--- config.mk ---
export PLATFORM = ihp-sg13g2
export DESIGN_NAME = uart_rx_sampler
export DESIGN_NICKNAME = d
export VERILOG_FILES = /design/src/rtl/uart_rx_sampler.sv
export SDC_FILE = /design/constraint.sdc
export NUM_CORES = 1
export LEC_CHECK = 0
export ABC_AREA = 1
export ABC_CLOCK_PERIOD_IN_PS = 2150
export BUFFER_PORTS_ARGS = -buffer_cell sg13g2_buf_2
export CORE_AREA = 22 22 85 88
export CTS_CLUSTER_SIZE = 7
export DETAILED_ROUTE_END_ITERATION = 10
export DIE_AREA = 0 0 107 110
export GPL_ROUTABILITY_DRIVEN = 0
export GPL_TIMING_DRIVEN = 0
export SLEW_MARGIN = 40
export SYNTH_ARGS = -nofsm -noshare
export SYNTH_HDL_FRONTEND = slang
export SYNTH_SLANG_ARGS = --single-unit
--- constraint.sdc ---
create_clock -name clk -period 2.15 [get_ports clk]
set_input_delay 0.215 -clock clk [delete_from_list [all_inputs] [get_ports clk]]
set_output_delay 0.215 -clock clk [all_outputs]
set_load 0.005 [all_outputs]
--- src/rtl/uart_rx_sampler.sv ---
// UART receive front end: synchronises the serial line, validates the start bit and strobes each bit centre.
// Optional macro UART_RX_MAJORITY_EN: decide each bit by 2-of-3 vote over the last three oversample ticks.
module uart_rx_sampler #(
    parameter int unsigned OS_DIV      = 27,
    parameter int unsigned OSR         = 16,
    parameter int unsigned SYNC_STAGES = 2
) (
    input  logic       clk,
    input  logic       reset,
    input  logic       i_rxd_raw,
    output logic       o_clk_rx,
    output logic       o_rxd,
    output logic       o_busy,
    output logic       o_frame_err,
    output logic [1:0] o_dbg_state
);

    typedef enum logic [1:0] {
        ST_IDLE  = 2'd0,
        ST_START = 2'd1,
        ST_DATA  = 2'd2,
        ST_STOP  = 2'd3
    } state_e;

    localparam int TW = (OS_DIV > 1) ? $clog2(OS_DIV) : 1;
    localparam int SW = $clog2(OSR);
    localparam logic [TW-1:0] TICK_MAX = TW'(OS_DIV - 1);
    localparam logic [SW-1:0] SAMP_MID = SW'(OSR / 2 - 1);
    localparam logic [SW-1:0] SAMP_MAX = SW'(OSR - 1);

    state_e                 state_q, state_d;
    logic [SYNC_STAGES-1:0] sync_q, sync_d;
    logic                   rxd_prev_q, rxd_prev_d;
    logic [TW-1:0]          tick_q, tick_d;
    logic [SW-1:0]          samp_q, samp_d;
    logic [2:0]             bit_q, bit_d;
    logic                   rxd_hold_q, rxd_hold_d;

    logic rxd_s;
    logic os_tick;
    logic sample;
    logic strobe;
    logic ferr;

    assign rxd_s   = sync_q[SYNC_STAGES-1];
    assign os_tick = (state_q != ST_IDLE) && (tick_q == TICK_MAX);

    always_comb begin
        sync_d     = {sync_q[SYNC_STAGES-2:0], i_rxd_raw};
        rxd_prev_d = rxd_s;
    end

`ifdef UART_RX_MAJORITY_EN
    // Levels seen at the two previous oversample ticks; vote together with the current one.
    logic [1:0] hist_q, hist_d;

    always_comb begin
        hist_d = hist_q;
        if (os_tick) begin
            hist_d = {hist_q[0], rxd_s};
        end
        sample = (hist_q[1] & hist_q[0]) | (hist_q[1] & rxd_s) | (hist_q[0] & rxd_s);
    end

    always_ff @(posedge clk) begin
        if (reset) begin
            hist_q <= 2'b11;
        end else begin
            hist_q <= hist_d;
        end
    end
`else
    always_comb begin
        sample = rxd_s;
    end
`endif

    always_comb begin
        state_d    = state_q;
        tick_d     = tick_q;
        samp_d     = samp_q;
        bit_d      = bit_q;
        rxd_hold_d = rxd_hold_q;
        strobe     = 1'b0;
        ferr       = 1'b0;

        if (state_q != ST_IDLE) begin
            tick_d = os_tick ? '0 : tick_q + 1'b1;
            if (os_tick) begin
                samp_d = (samp_q == SAMP_MAX) ? '0 : samp_q + 1'b1;
            end
        end

        case (state_q)
            ST_IDLE: begin
                // Counters sit at zero here, so entry to START begins a fresh bit period.
                tick_d = '0;
                samp_d = '0;
                bit_d  = '0;
                if (rxd_prev_q && !rxd_s) begin
                    state_d = ST_START;
                end
            end
            ST_START: begin
                if (os_tick && (samp_q == SAMP_MID)) begin
                    if (!sample) begin
                        strobe  = 1'b1;
                        samp_d  = '0;
                        bit_d   = '0;
                        state_d = ST_DATA;
                    end else begin
                        state_d = ST_IDLE;
                    end
                end
            end
            ST_DATA: begin
                if (os_tick && (samp_q == SAMP_MAX)) begin
                    strobe = 1'b1;
                    bit_d  = bit_q + 1'b1;
                    if (bit_q == 3'd7) begin
                        state_d = ST_STOP;
                    end
                end
            end
            ST_STOP: begin
                if (os_tick && (samp_q == SAMP_MAX)) begin
                    strobe  = 1'b1;
                    ferr    = !sample;
                    state_d = ST_IDLE;
                end
            end
            default: begin
                state_d = ST_IDLE;
            end
        endcase

        if (strobe) begin
            rxd_hold_d = sample;
        end
    end

    always_ff @(posedge clk) begin
        if (reset) begin
            state_q    <= ST_IDLE;
            sync_q     <= '1;
            rxd_prev_q <= 1'b1;
            tick_q     <= '0;
            samp_q     <= '0;
            bit_q      <= '0;
            rxd_hold_q <= 1'b1;
        end else begin
            state_q    <= state_d;
            sync_q     <= sync_d;
            rxd_prev_q <= rxd_prev_d;
            tick_q     <= tick_d;
            samp_q     <= samp_d;
            bit_q      <= bit_d;
            rxd_hold_q <= rxd_hold_d;
        end
    end

    // Strobes come straight from registered state; reset masks them within the same cycle.
    assign o_clk_rx    = strobe & ~reset;
    assign o_frame_err = ferr & ~reset;
    assign o_rxd       = o_clk_rx ? sample : rxd_hold_q;
    assign o_busy      = (state_q != ST_IDLE);
    assign o_dbg_state = state_q;

endmodule
-- Word level (Yosys, flattened, before mapping)
Cells that the tools add are included.
- register bits after elaboration: 18
- output and inout port bits: 6
- add/subtract/negate cells: 3
- equal/unequal tests: 13
- muxes and demuxes: 25
- bitwise gates (word level): 3
- reductions and logical operators: 12
- operators by type and width (operator ; count):
    4-bit two-way mux ; 5
    2-bit two-way mux ; 6
    2-bit != test, second input constant ; 6
    3-bit two-way mux ; 3
    3-bit case mux with 3 select lines ; 1
    2-bit case mux with 4 select lines ; 1
    4-bit case mux with 2 select lines ; 1
    1-bit two-way mux ; 6
    5-bit by 1-bit adder with 5-bit output, second input constant ; 1
    5-bit == test, second input constant ; 1
    5-bit two-way mux ; 1
    5-bit AND reduction ; 1
    4-bit by 1-bit adder with 4-bit output, second input constant ; 1
    2-bit == test, second input constant ; 2
    4-bit by 3-bit == test with 1-bit output, second input constant ; 1
    4-bit == test, second input constant ; 1
    1-bit logical AND ; 4
    4-bit AND reduction ; 1
    2-bit OR reduction ; 2
    3-bit by 1-bit adder with 3-bit output, second input constant ; 1
    3-bit == test, second input constant ; 1
    3-bit nonzero test ; 1
    1-bit AND ; 2
    2-bit by 1-bit == test with 1-bit output, second input constant ; 1
    other kinds (5) ; 5

-- Logic depth before layout (Yosys ltp)
Gate-level depths: netlist of run 1.
- word-level depth: 7
- gate-level depth with buffers: 12
- gate-level depth less buffers: 12

-- Worst setup path after synthesis of run 1
OpenSTA, ideal clock, no wires.
- path type: register to output
- from: register state_q[0] (netlist: o_dbg_state[0])
- to: output o_rxd
- arrival time: 1.011 ns
- data required time: 1.935 ns
- path slack: 0.924 ns
- cell stages (with the launch flop): 11
- path buffers: 0
- cells stage by stage: dfrbpq_1 -> nor2_2 -> nor2_2 -> nand3_1 -> nor2b_2 -> nand3_1 -> o21ai_1 -> nand2_1 -> inv_1 -> nand2_1 -> nand2_1
- cells in the longest elaborated chain, start to end: 7
- elaborated cells on any way between the ends: 13
- those cells by class: eq/ne (3); mux (4); bitwise (1); reduce/logical (5)
- ends and longest elaborated chain (what ; RTL line ; RTL):
    start, declared ; 31 ; state_e state_q, state_d;
    start signal, assigned ; 152 ; state_q <= state_d;
    2-bit nonzero test ; 46 ; assign os_tick = (state_q != ST_IDLE) && (tick_q == TICK_MAX);
    1-bit logical AND ; 46 ;
    1-bit logical AND, on equally long branches ; 105, 117, 126 ;
    1-bit two-way mux, on equally long branches ; 105, 117, 126 ;
    1-bit case mux with 2 select lines * ; 94 ; case (state_q)
    1-bit AND * ; 163 ; assign o_clk_rx = strobe & ~reset;
    net o_clk_rx ; 11 ; output logic o_clk_rx,
    1-bit two-way mux * ; 165 ; assign o_rxd = o_clk_rx ? sample : rxd_hold_q;
    end, declared ; 12 ; output logic o_rxd,
Mark *: on every way through the listed nets, which the timed path passes. The rest lies on a longest branch.

-- Worst setup path in the final report of run 1
- from: register state_q[0] (netlist: o_dbg_state[0])
- to: output o_rxd
- cells in the longest elaborated chain, start to end: 7
- elaborated cells on any way between the ends: 13
- those cells by class: eq/ne (3); mux (4); bitwise (1); reduce/logical (5)
- ends and longest elaborated chain (what ; RTL line):
    2-bit nonzero test ; 46
    1-bit logical AND ; 46
    1-bit logical AND, on equally long branches ; 105, 117, 126
    1-bit two-way mux, on equally long branches ; 105, 117, 126
    1-bit case mux with 2 select lines * ; 94
    1-bit AND * ; 163
    1-bit two-way mux * ; 165
Mark *: on every way between the ends. The rest lies on a longest branch, timed or not.

==> results of run 1 <==
-- layer usage --
| metal | vias up | part of all wire (%) | GRT usage (%) |
|---|---|---|---|
| Metal1 | 451 | - | - |
| Metal5 | - | 0 | 0 |
| Metal2 | 328 | 59 | 8.987 |
| Metal3 | 8 | 40 | 5.287 |
| Metal4 | 0 | 1.0 | 0 |
-- state kept, by name (all words and copies together), names as in the netlist --
name and cells:
tick_q 5, rxd_hold_q 1, rxd_prev_q 1, samp_q 4, sync_q 2, o_dbg_state 2
bit_q 3
-- per-stage QoR --
stage	hold slack [ns]	cells	total power, uW
floorplan	0.2526	139	628.0
global placement	0.2560	147	674.9
detailed placement	0.2583	148	682.9
CTS	0.1593	155	806.4
global route	0.1415	155	846.9
finish	0.1656	155	798.3
-- layout make-up --
| type | instances | area [um2] |
|---|---|---|
| Fill cell | 239 | 2025 |
| Sequential cell | 18 | 881.8 |
| Multi-Input combinational cell | 85 | 756.6 |
| Tie cell | 18 | 130.6 |
| Inverter | 18 | 110.7 |
| Timing Repair Buffer | 9 | 79.83 |
| Clock buffer | 5 | 45.36 |
| Clock inverter | 2 | 10.89 |
-- logic make-up (layout without fill, tap and decap cells) --
family	after synthesis	after routing
buffers and inverters	18	34
and+or+nand+nor	70	70
DFF	18	18
AOI/OAI and AO/OA	15	15
other	1	18
-- final timing paths --
path	depth (start not counted)	slack [ns]	endpoint	startpoint
worst max-delay path	12	0.36	o_rxd	o_dbg_state[0]
worst min-delay path	2	0.17	bit_q[2]	reset
worst max register to register	11	0.66	o_dbg_state[1]	o_dbg_state[0]
worst min register to register	1	0.27	sync_q[1]	sync_q[0]
-- layout by cell type (no fill, tap or decap), types with 4 or more instances in the layout --
cell type | netlist | final
nor2b_1 | 4 | 4
a21oi_1 | 9 | 9
buf_2 | 0 | 13
dfrbpq_1 | 18 | 18
inv_1 | 15 | 17
nor2_2 | 4 | 4
tiehi | 1 | 18
nand3_1 | 6 | 6
nor2_1 | 14 | 14
nand2b_1 | 4 | 4
nand2_1 | 19 | 19
nor3_1 | 10 | 10
o21ai_1 | 4 | 4
-- power breakdown --
group	switching [uW]	total, uW	internal [uW]
Sequential	12.3	484	471
Clock	75.9	125	49.1
Combinational	116	189	73.7
==> results.cfg, run 1 <==
[status]
run_status = completed

[synth]
synth-simple-area-share_pct = 34.81
synth.distinct_cells = 21
synthXorXnorAreaFrac_pct = 0
synth-compound-area-share_pct = 8.264
synth.most_common_cell = nand2_1
synth_warnings = 1
syn_inst = 122
synth_comb_area_leader = simple AND/OR/NAND/NOR gates
syn_area_mm2 = 0.001756
synth-main-ff-cell = dfrbpq_1
synth_mux_area_share_pct = 0
synth-seq-cells = 18
synth_top_area_cell = dfrbpq_1
yosysTopAreaCellShare_pct = 50.21
synthTopCellsByArea = dfrbpq_1 (50%), nand2_1 (7.9%), nor2_1 (5.8%)
synth_common_cells = nand2_1 (19), dfrbpq_1 (18), inv_1 (15), nor2_1 (14), nor3_1 (10)
avgSynthCellArea_um2 = 14.40
seq_area_frac_synth_pct = 50.21

[sta]
rsz0062_at_grt = false
period_needed_ns = 1.792
skew_ns = 0.01144
max_slew.worst_pin.slew_ns = 0.2022
finalMaxSlewViolations = 0
clock.fmax_ghz = 0.5581
hold_viol = 0
worst_slack_ns = 0.3581
finalSetupViolCount = 0
period_share_pct = 83.34
setup_tns_ns = 0
drv_fanout = 0
maxSlewHeadroom_pct = 91.94

[critical_path]
cp_data_arrival_time_ns = 1.58
cp-start-kind = register
crit_fanout = 8
critical-path-top-delay-family = simple AND/OR/NAND/NOR gates
worst-path-buf-inv = 3
worst_path_max_delay_cell = dfrbpq_1
end_kind = output port
crit_required_ns = 1.93
critPathKind = register to output port
crit_top_cell = nand2_1
path_cells = buf_1, nor2_2, nor2_2, nand3_1, nor2b_2, nand3_1, o21ai_1, nand2_1, inv_1, nand2_1, nand2_1, buf_2
cpPeakStageDelay_ns = 0.20

[route]
dr.pass1.iters = 4
vias = 787
routed-wl-metal4_um = 26
vias_per_cell = 5.077
antenna_left = 0
wl_per_cell_um = 16.65
wl_metal3_mm = 1.020
routed_wl_mm = 2.581
drt_iter0_drc = 25
drc = 0
metal2_length_mm = 1.534

[grt]
grt_pass1_wl_mm = 4.370
grt_pass1_vias = 797
antenna_found_initial = 0
overflow = 0
grt_max_degree = 9
grtUsageTotal_pct = 3.468

[pwr]
power.density_mw_per_mm2 = 396.0
power.leakage_uw = 0.1329
irDropWorstVdd_mv = 1.821

[cells_and_area]
antenna_cells = 0
stdcell_area_mm2 = 0.002016
final_layout_size_suffix_gt1_share_pct = 18.06
fin_nets = 158
fin_util_pct = 49.89
syn_to_final_growth_pct = 14.77

[clock_network]
htree_num_levels = 2
cts_hold_buffers = 0
clock-sinks = 18
cts_setup_buffers = 0
path_clk_slew_ns = 0.07
cts_buffers = 5
clk-insertion-delay-late_ns = 0.19
cts_tree = done
cts_resized = 0
cts_root_buf = buf_2
clock_path_buffers = 2

[placed_design]
io_buffer_count = 8
dp_slack_ns = 0.5565
place_area_mm2 = 0.001960
detailed_place_hpwl_mm = 2.065

[floorplanning]
num_rows = 17
start_util_pct = 43.47
die_area_mm2 = 0.01177
nWellTaps = 0
fp.dieW_um = 107
core_area_mm2 = 0.004041
io_pins = 9
die_y_um = 110

[hold_path]
hold_path.class = input pin to register

[run]
drv_cap = 0
No activity file was read; power rests on OpenSTA's default activity.
==> run 2: changes to the inputs <==
Settings changed: ABC_CLOCK_PERIOD_IN_PS 2150 to 1720.
Clock period 2.15 ns to 1.72 ns, I/O delays scaled along.
==> run 2 against run 1 <==
Effect of this change:
- hold slack worse by 0.046 ns
- cell count up 4.5%
- total power grew 28%
- combinational power is 35% higher
- setup slack got worse by 0.23 ns
- cell area is 3.8% higher
- core utilization rose by 1.9 points
- clock skew up 0.0014 ns
- sequential share of layout area down 1.4 points
- largest cell class unchanged
==> results.cfg, run 2 (synthesis results as in run 1) <==
[cells_and_area]
top_regs = tick_q: 5 flops, samp_q: 4 flops, bit_q: 3 flops
final_layout_size_suffix_gt1_share_pct = 20.37
largest_reg_flops = 5
antenna_cells = 0
layout_common_cells = nand2_1 (18), tiehi (18), inv_1 (16), dfrbpq_1 (16), nor2_1 (14)
syn_to_final_growth_pct = 19.11
fin_nets = 165
largest_register = tick_q

[critical_path]
cp_data_arrival_time_ns = 1.42
reg2reg_slack_ns = 0.34
rr_worst_depth = 13
r2r_end = bit_q[1]
crit_required_ns = 1.55
r2r-start = o_dbg_state[0]
critPathKind = register to output port
cp-start-kind = register
end_kind = output port
crit_fanout = 8

[hold_path]
min_from = reset
holdPathStages = 2
hold_path.class = input pin to register
holdPathEnd = bit_q[2]

[clock_network]
clk-insertion-delay-late_ns = 0.20
clock_path_buffers = 2
path_clk_slew_ns = 0.07
cts_buffers = 5
htree_num_levels = 2
cts_tree = done
clock-sinks = 18
cts_root_buf = buf_2

[route]
dr.pass1.iters = 4
wl_metal3_mm = 1.047
antenna_left = 0
drt_iter0_drc = 28
metal2_length_mm = 1.565
vias_per_cell = 5.068
drc = 0
vias = 821
wl_per_cell_um = 16.36
routed-wl-metal4_um = 38
routed_wl_mm = 2.651

[sta]
maxSlewHeadroom_pct = 92.69
whs_ns = 0.1196
clock.fmax_ghz = 0.6301
period_needed_ns = 1.587
drv_fanout = 0
worst_slack_ns = 0.1330
setup_tns_ns = 0
period_share_pct = 92.27
finalMaxSlewViolations = 0
max_slew.worst_pin.slew_ns = 0.1833
skew_ns = 0.01288
finalSetupViolCount = 0
rsz0062_at_grt = false
hold_viol = 0

[placed_design]
detailed_place_hpwl_mm = 2.065
io_buffer_count = 8
dp_slack_ns = 0.1695

[grt]
overflow = 0
grt_pass1_vias = 794
antenna_found_initial = 0
grt_max_degree = 9
grtUsageTotal_pct = 3.450
grt_pass1_wl_mm = 4.348

[floorplanning]
start_util_pct = 43.47
core_area_mm2 = 0.004041
io_pins = 9
num_rows = 17
die_area_mm2 = 0.01177
nWellTaps = 0
fp.dieW_um = 107
die_y_um = 110

[status]
run_status = completed

[pwr]
power.density_mw_per_mm2 = 488.8
power.leakage_uw = 0.1291
irDropWorstVdd_mv = 2.298

[run]
drv_cap = 0
## run 2: cell types whose count changed in the layout (fill, tap and decap cells not counted)
cell and change:
buf_1 +6, buf_8 +1, dfrbpq_1 -2, dfrbpq_2 +2
inv_1 -1, inv_2 +1, nand2_1 -1, nand2_2 +1
## run 2: worst max-delay path, cell delays in order, from the launching register on
cell      delay, ns
dfrbpq_2       0.21
buf_8          0.08
nor2_2         0.04
nor2_2         0.08
nand3_1        0.14
nor2b_2        0.10
nand3_1        0.12
o21ai_1        0.14
nand2_1        0.11
inv_2          0.05
nand2_2        0.05
nand2_1        0.03
buf_2          0.07
## run 2: worst max path at each step
stage                         startpoint  endpoint  slack, ns  cells after the start
after floorplan           o_dbg_state[0]     o_rxd       0.54                     10
after global placement    o_dbg_state[0]     o_rxd       0.31                     11
after detailed placement  o_dbg_state[0]     o_rxd       0.17                     12
after CTS                 o_dbg_state[0]     o_rxd      0.003                     12
after global routing      o_dbg_state[0]     o_rxd      0.009                     12
final                     o_dbg_state[0]     o_rxd       0.13                     12
## run 2: layout make-up
class | count | area, um2
clock buffers | 5 | 45.36
clock inverters | 2 | 10.89
fillers | 236 | 1949
inverters | 18 | 112.5
multi-input cells | 85 | 760.2
flip-flops and latches | 18 | 885.4
tie cells | 18 | 130.6
repair buffers | 16 | 147.0
## run 2: stage by stage
step / total power, uW / cells / instance area [um2] / utilization [%]
final: 1023 / 162 / 2092 / 51.77
after floorplan: 784.9 / 139 / 1880 / -
after CTS: 1010 / 155 / 2018 / 49.93
after global routing: 1082 / 162 / 2092 / 51.77
after detailed placement: 853.7 / 148 / 1960 / 48.50
after global placement: 843.6 / 147 / 1952 / 48.32
## run 2: what timing repair did
item,in CTS,in global routing
pin swaps,0,4
hold buffers,0,0
setup buffers,0,7
resized for setup,1,6
setup endpoints to repair,1,2
gates cloned,0,0
## run 2: report_power, final
group | switching, uW | internal, uW
combinational | 145 | 110
sequential | 18.0 | 592
clock | 96.4 | 61.4
## run 2: layer usage
metal	global-route usage, %	vias up	share of wire [%]
Metal5	0	-	0
Metal4	0	0	1.4
Metal3	5.223	12	39
Metal2	8.987	345	59
Metal1	-	464	-
==> run 3: changes to the inputs <==
Settings changed: GPL_TIMING_DRIVEN 0 to 1.
==> run 3 against run 2 <==
Effect of this change:
- via count fell by 2.1%
- global-route usage increased by 0.12 points
- clock-buffer cell count did not move
- setup slack better by 0.065 ns
- total power fell by 1.6%
- sequential cell count stayed put
- hold slack better by 0.0011 ns
- critical path depth did not move
- sequential share of layout area grew 0.60 points
- non-clock buffer count is 1 lower
- critical path type unchanged
- critical endpoint unchanged
- largest power group unchanged
==> results.cfg, run 3 (synthesis results as in run 1) <==
[status]
run_status = completed

[grt]
grt_pass1_wl_mm = 4.370
grt_pass1_vias = 772
grt_max_degree = 9
grtUsageTotal_pct = 3.567
overflow = 0
antenna_found_initial = 0

[cells_and_area]
final_layout_size_suffix_gt1_share_pct = 18.63
layout_common_cells = nand2_1 (19), tiehi (18), inv_1 (17), dfrbpq_1 (16), nor2_1 (14)
mostFrequentLayoutCell = nand2_1
largest_reg_flops = 5
antenna_cells = 0
fin_nets = 164
syn_to_final_growth_pct = 17.46
top_regs = tick_q: 5 flops, samp_q: 4 flops, bit_q: 3 flops
largest_register = tick_q

[pwr]
power.leakage_uw = 0.1294
irDropWorstVdd_mv = 4.444
power.total_uw = 1006
power.density_mw_per_mm2 = 487.9

[clock_network]
clock-sinks = 18
htree_num_levels = 2
cts_root_buf = buf_2
cts_hold_buffers = 0
cts_tree = done
clk-insertion-delay-late_ns = 0.19
clock_path_buffers = 2
path_clk_slew_ns = 0.06
cts_buffers = 5

[floorplanning]
nWellTaps = 0
die_y_um = 110
io_pins = 9
die_area_mm2 = 0.01177
core_area_mm2 = 0.004041
num_rows = 17
start_util_pct = 43.47
fp.dieW_um = 107

[route]
wl_metal3_mm = 1.042
antenna_left = 0
dr.pass1.iters = 4
metal2_length_mm = 1.585
routed_wl_mm = 2.696
drc = 0
vias = 804
routed-wl-metal4_um = 68
vias_per_cell = 4.994
wl_per_cell_um = 16.75
drt_iter0_drc = 32

[critical_path]
end_kind = output port
cp-start-kind = register
critPathKind = register to output port
crit_fanout = 4
cp_data_arrival_time_ns = 1.35
crit_required_ns = 1.55

[hold_path]
hold_path.class = input pin to register

[sta]
skew_ns = 0.002171
period_needed_ns = 1.522
finalSetupViolCount = 0
whs_ns = 0.1208
clock.fmax_ghz = 0.6569
period_share_pct = 88.51
finalMaxSlewViolations = 0
maxSlewHeadroom_pct = 92.27
max_slew.worst_pin.slew_ns = 0.1938
hold_viol = 0
drv_fanout = 0

[run]
drv_cap = 0

[placed_design]
io_buffer_count = 8
detailed_place_hpwl_mm = 2.054
[run 3: worst max-delay path, stage by stage (launching register included)]
cell and delay [ns]:
dfrbpq_1 0.21, inv_4 0.03, nand2_2 0.04, nor2_2 0.08
nand3_1 0.14, nor2b_2 0.10, nand3_1 0.12, o21ai_1 0.12
nand2_1 0.08, inv_1 0.05, nand2_1 0.06, nand2_1 0.04
buf_2 0.07
[run 3: area by class of cell]
type	count	area [um2]
Clock inverter	2	10.89
Multi-Input combinational cell	85	756.6
Clock buffer	5	45.36
Inverter	18	110.7
Fill cell	245	1978
Tie cell	18	130.6
Timing Repair Buffer	15	123.4
Sequential cell	18	885.4
[run 3: per-stage QoR]
stage	cell area [um2]	cells	TNS (ns)	worst slack (ns)	utilization, %
detailed placement	1960	148	0	0.3512	48.50
finish	2063	161	0	0.1977	51.06
CTS	2016	155	0	0.1180	49.89
floorplan	1880	139	0	0.5365	-
global placement	1960	148	0	0.3779	48.50
global route	2063	161	-0.002565	-0.002565	51.06
[run 3: repair_timing]
item	CTS	global route
endpoints found under the setup margin	0	1
setup buffers	0	6
resized for setup	0	2
endpoints found under the hold margin	0	0
[run 3: metal layers]
layer	vias up	GRT usage [%]	share of wire, %
Metal1	459	-	-
Metal2	331	9.273	59
Metal3	14	5.414	39
Metal4	0	0	2.5
Metal5	-	0	0
[run 3: final timing paths]
path	depth (start not counted)	slack [ns]	start	end
worst max register to register	11	0.43	tick_q[0]	o_dbg_state[1]
worst max-delay path	12	0.20	tick_q[2]	o_rxd
worst min-delay path	2	0.12	reset	bit_q[2]
worst min register to register	1	0.28	sync_q[0]	sync_q[1]
[run 3: power breakdown]
part	internal [uW]	switching, uW	total [uW]
Sequential	592	15.8	607
Combinational	94.9	148	242
Clock	61.2	95.1	156
Total	748	258	1010
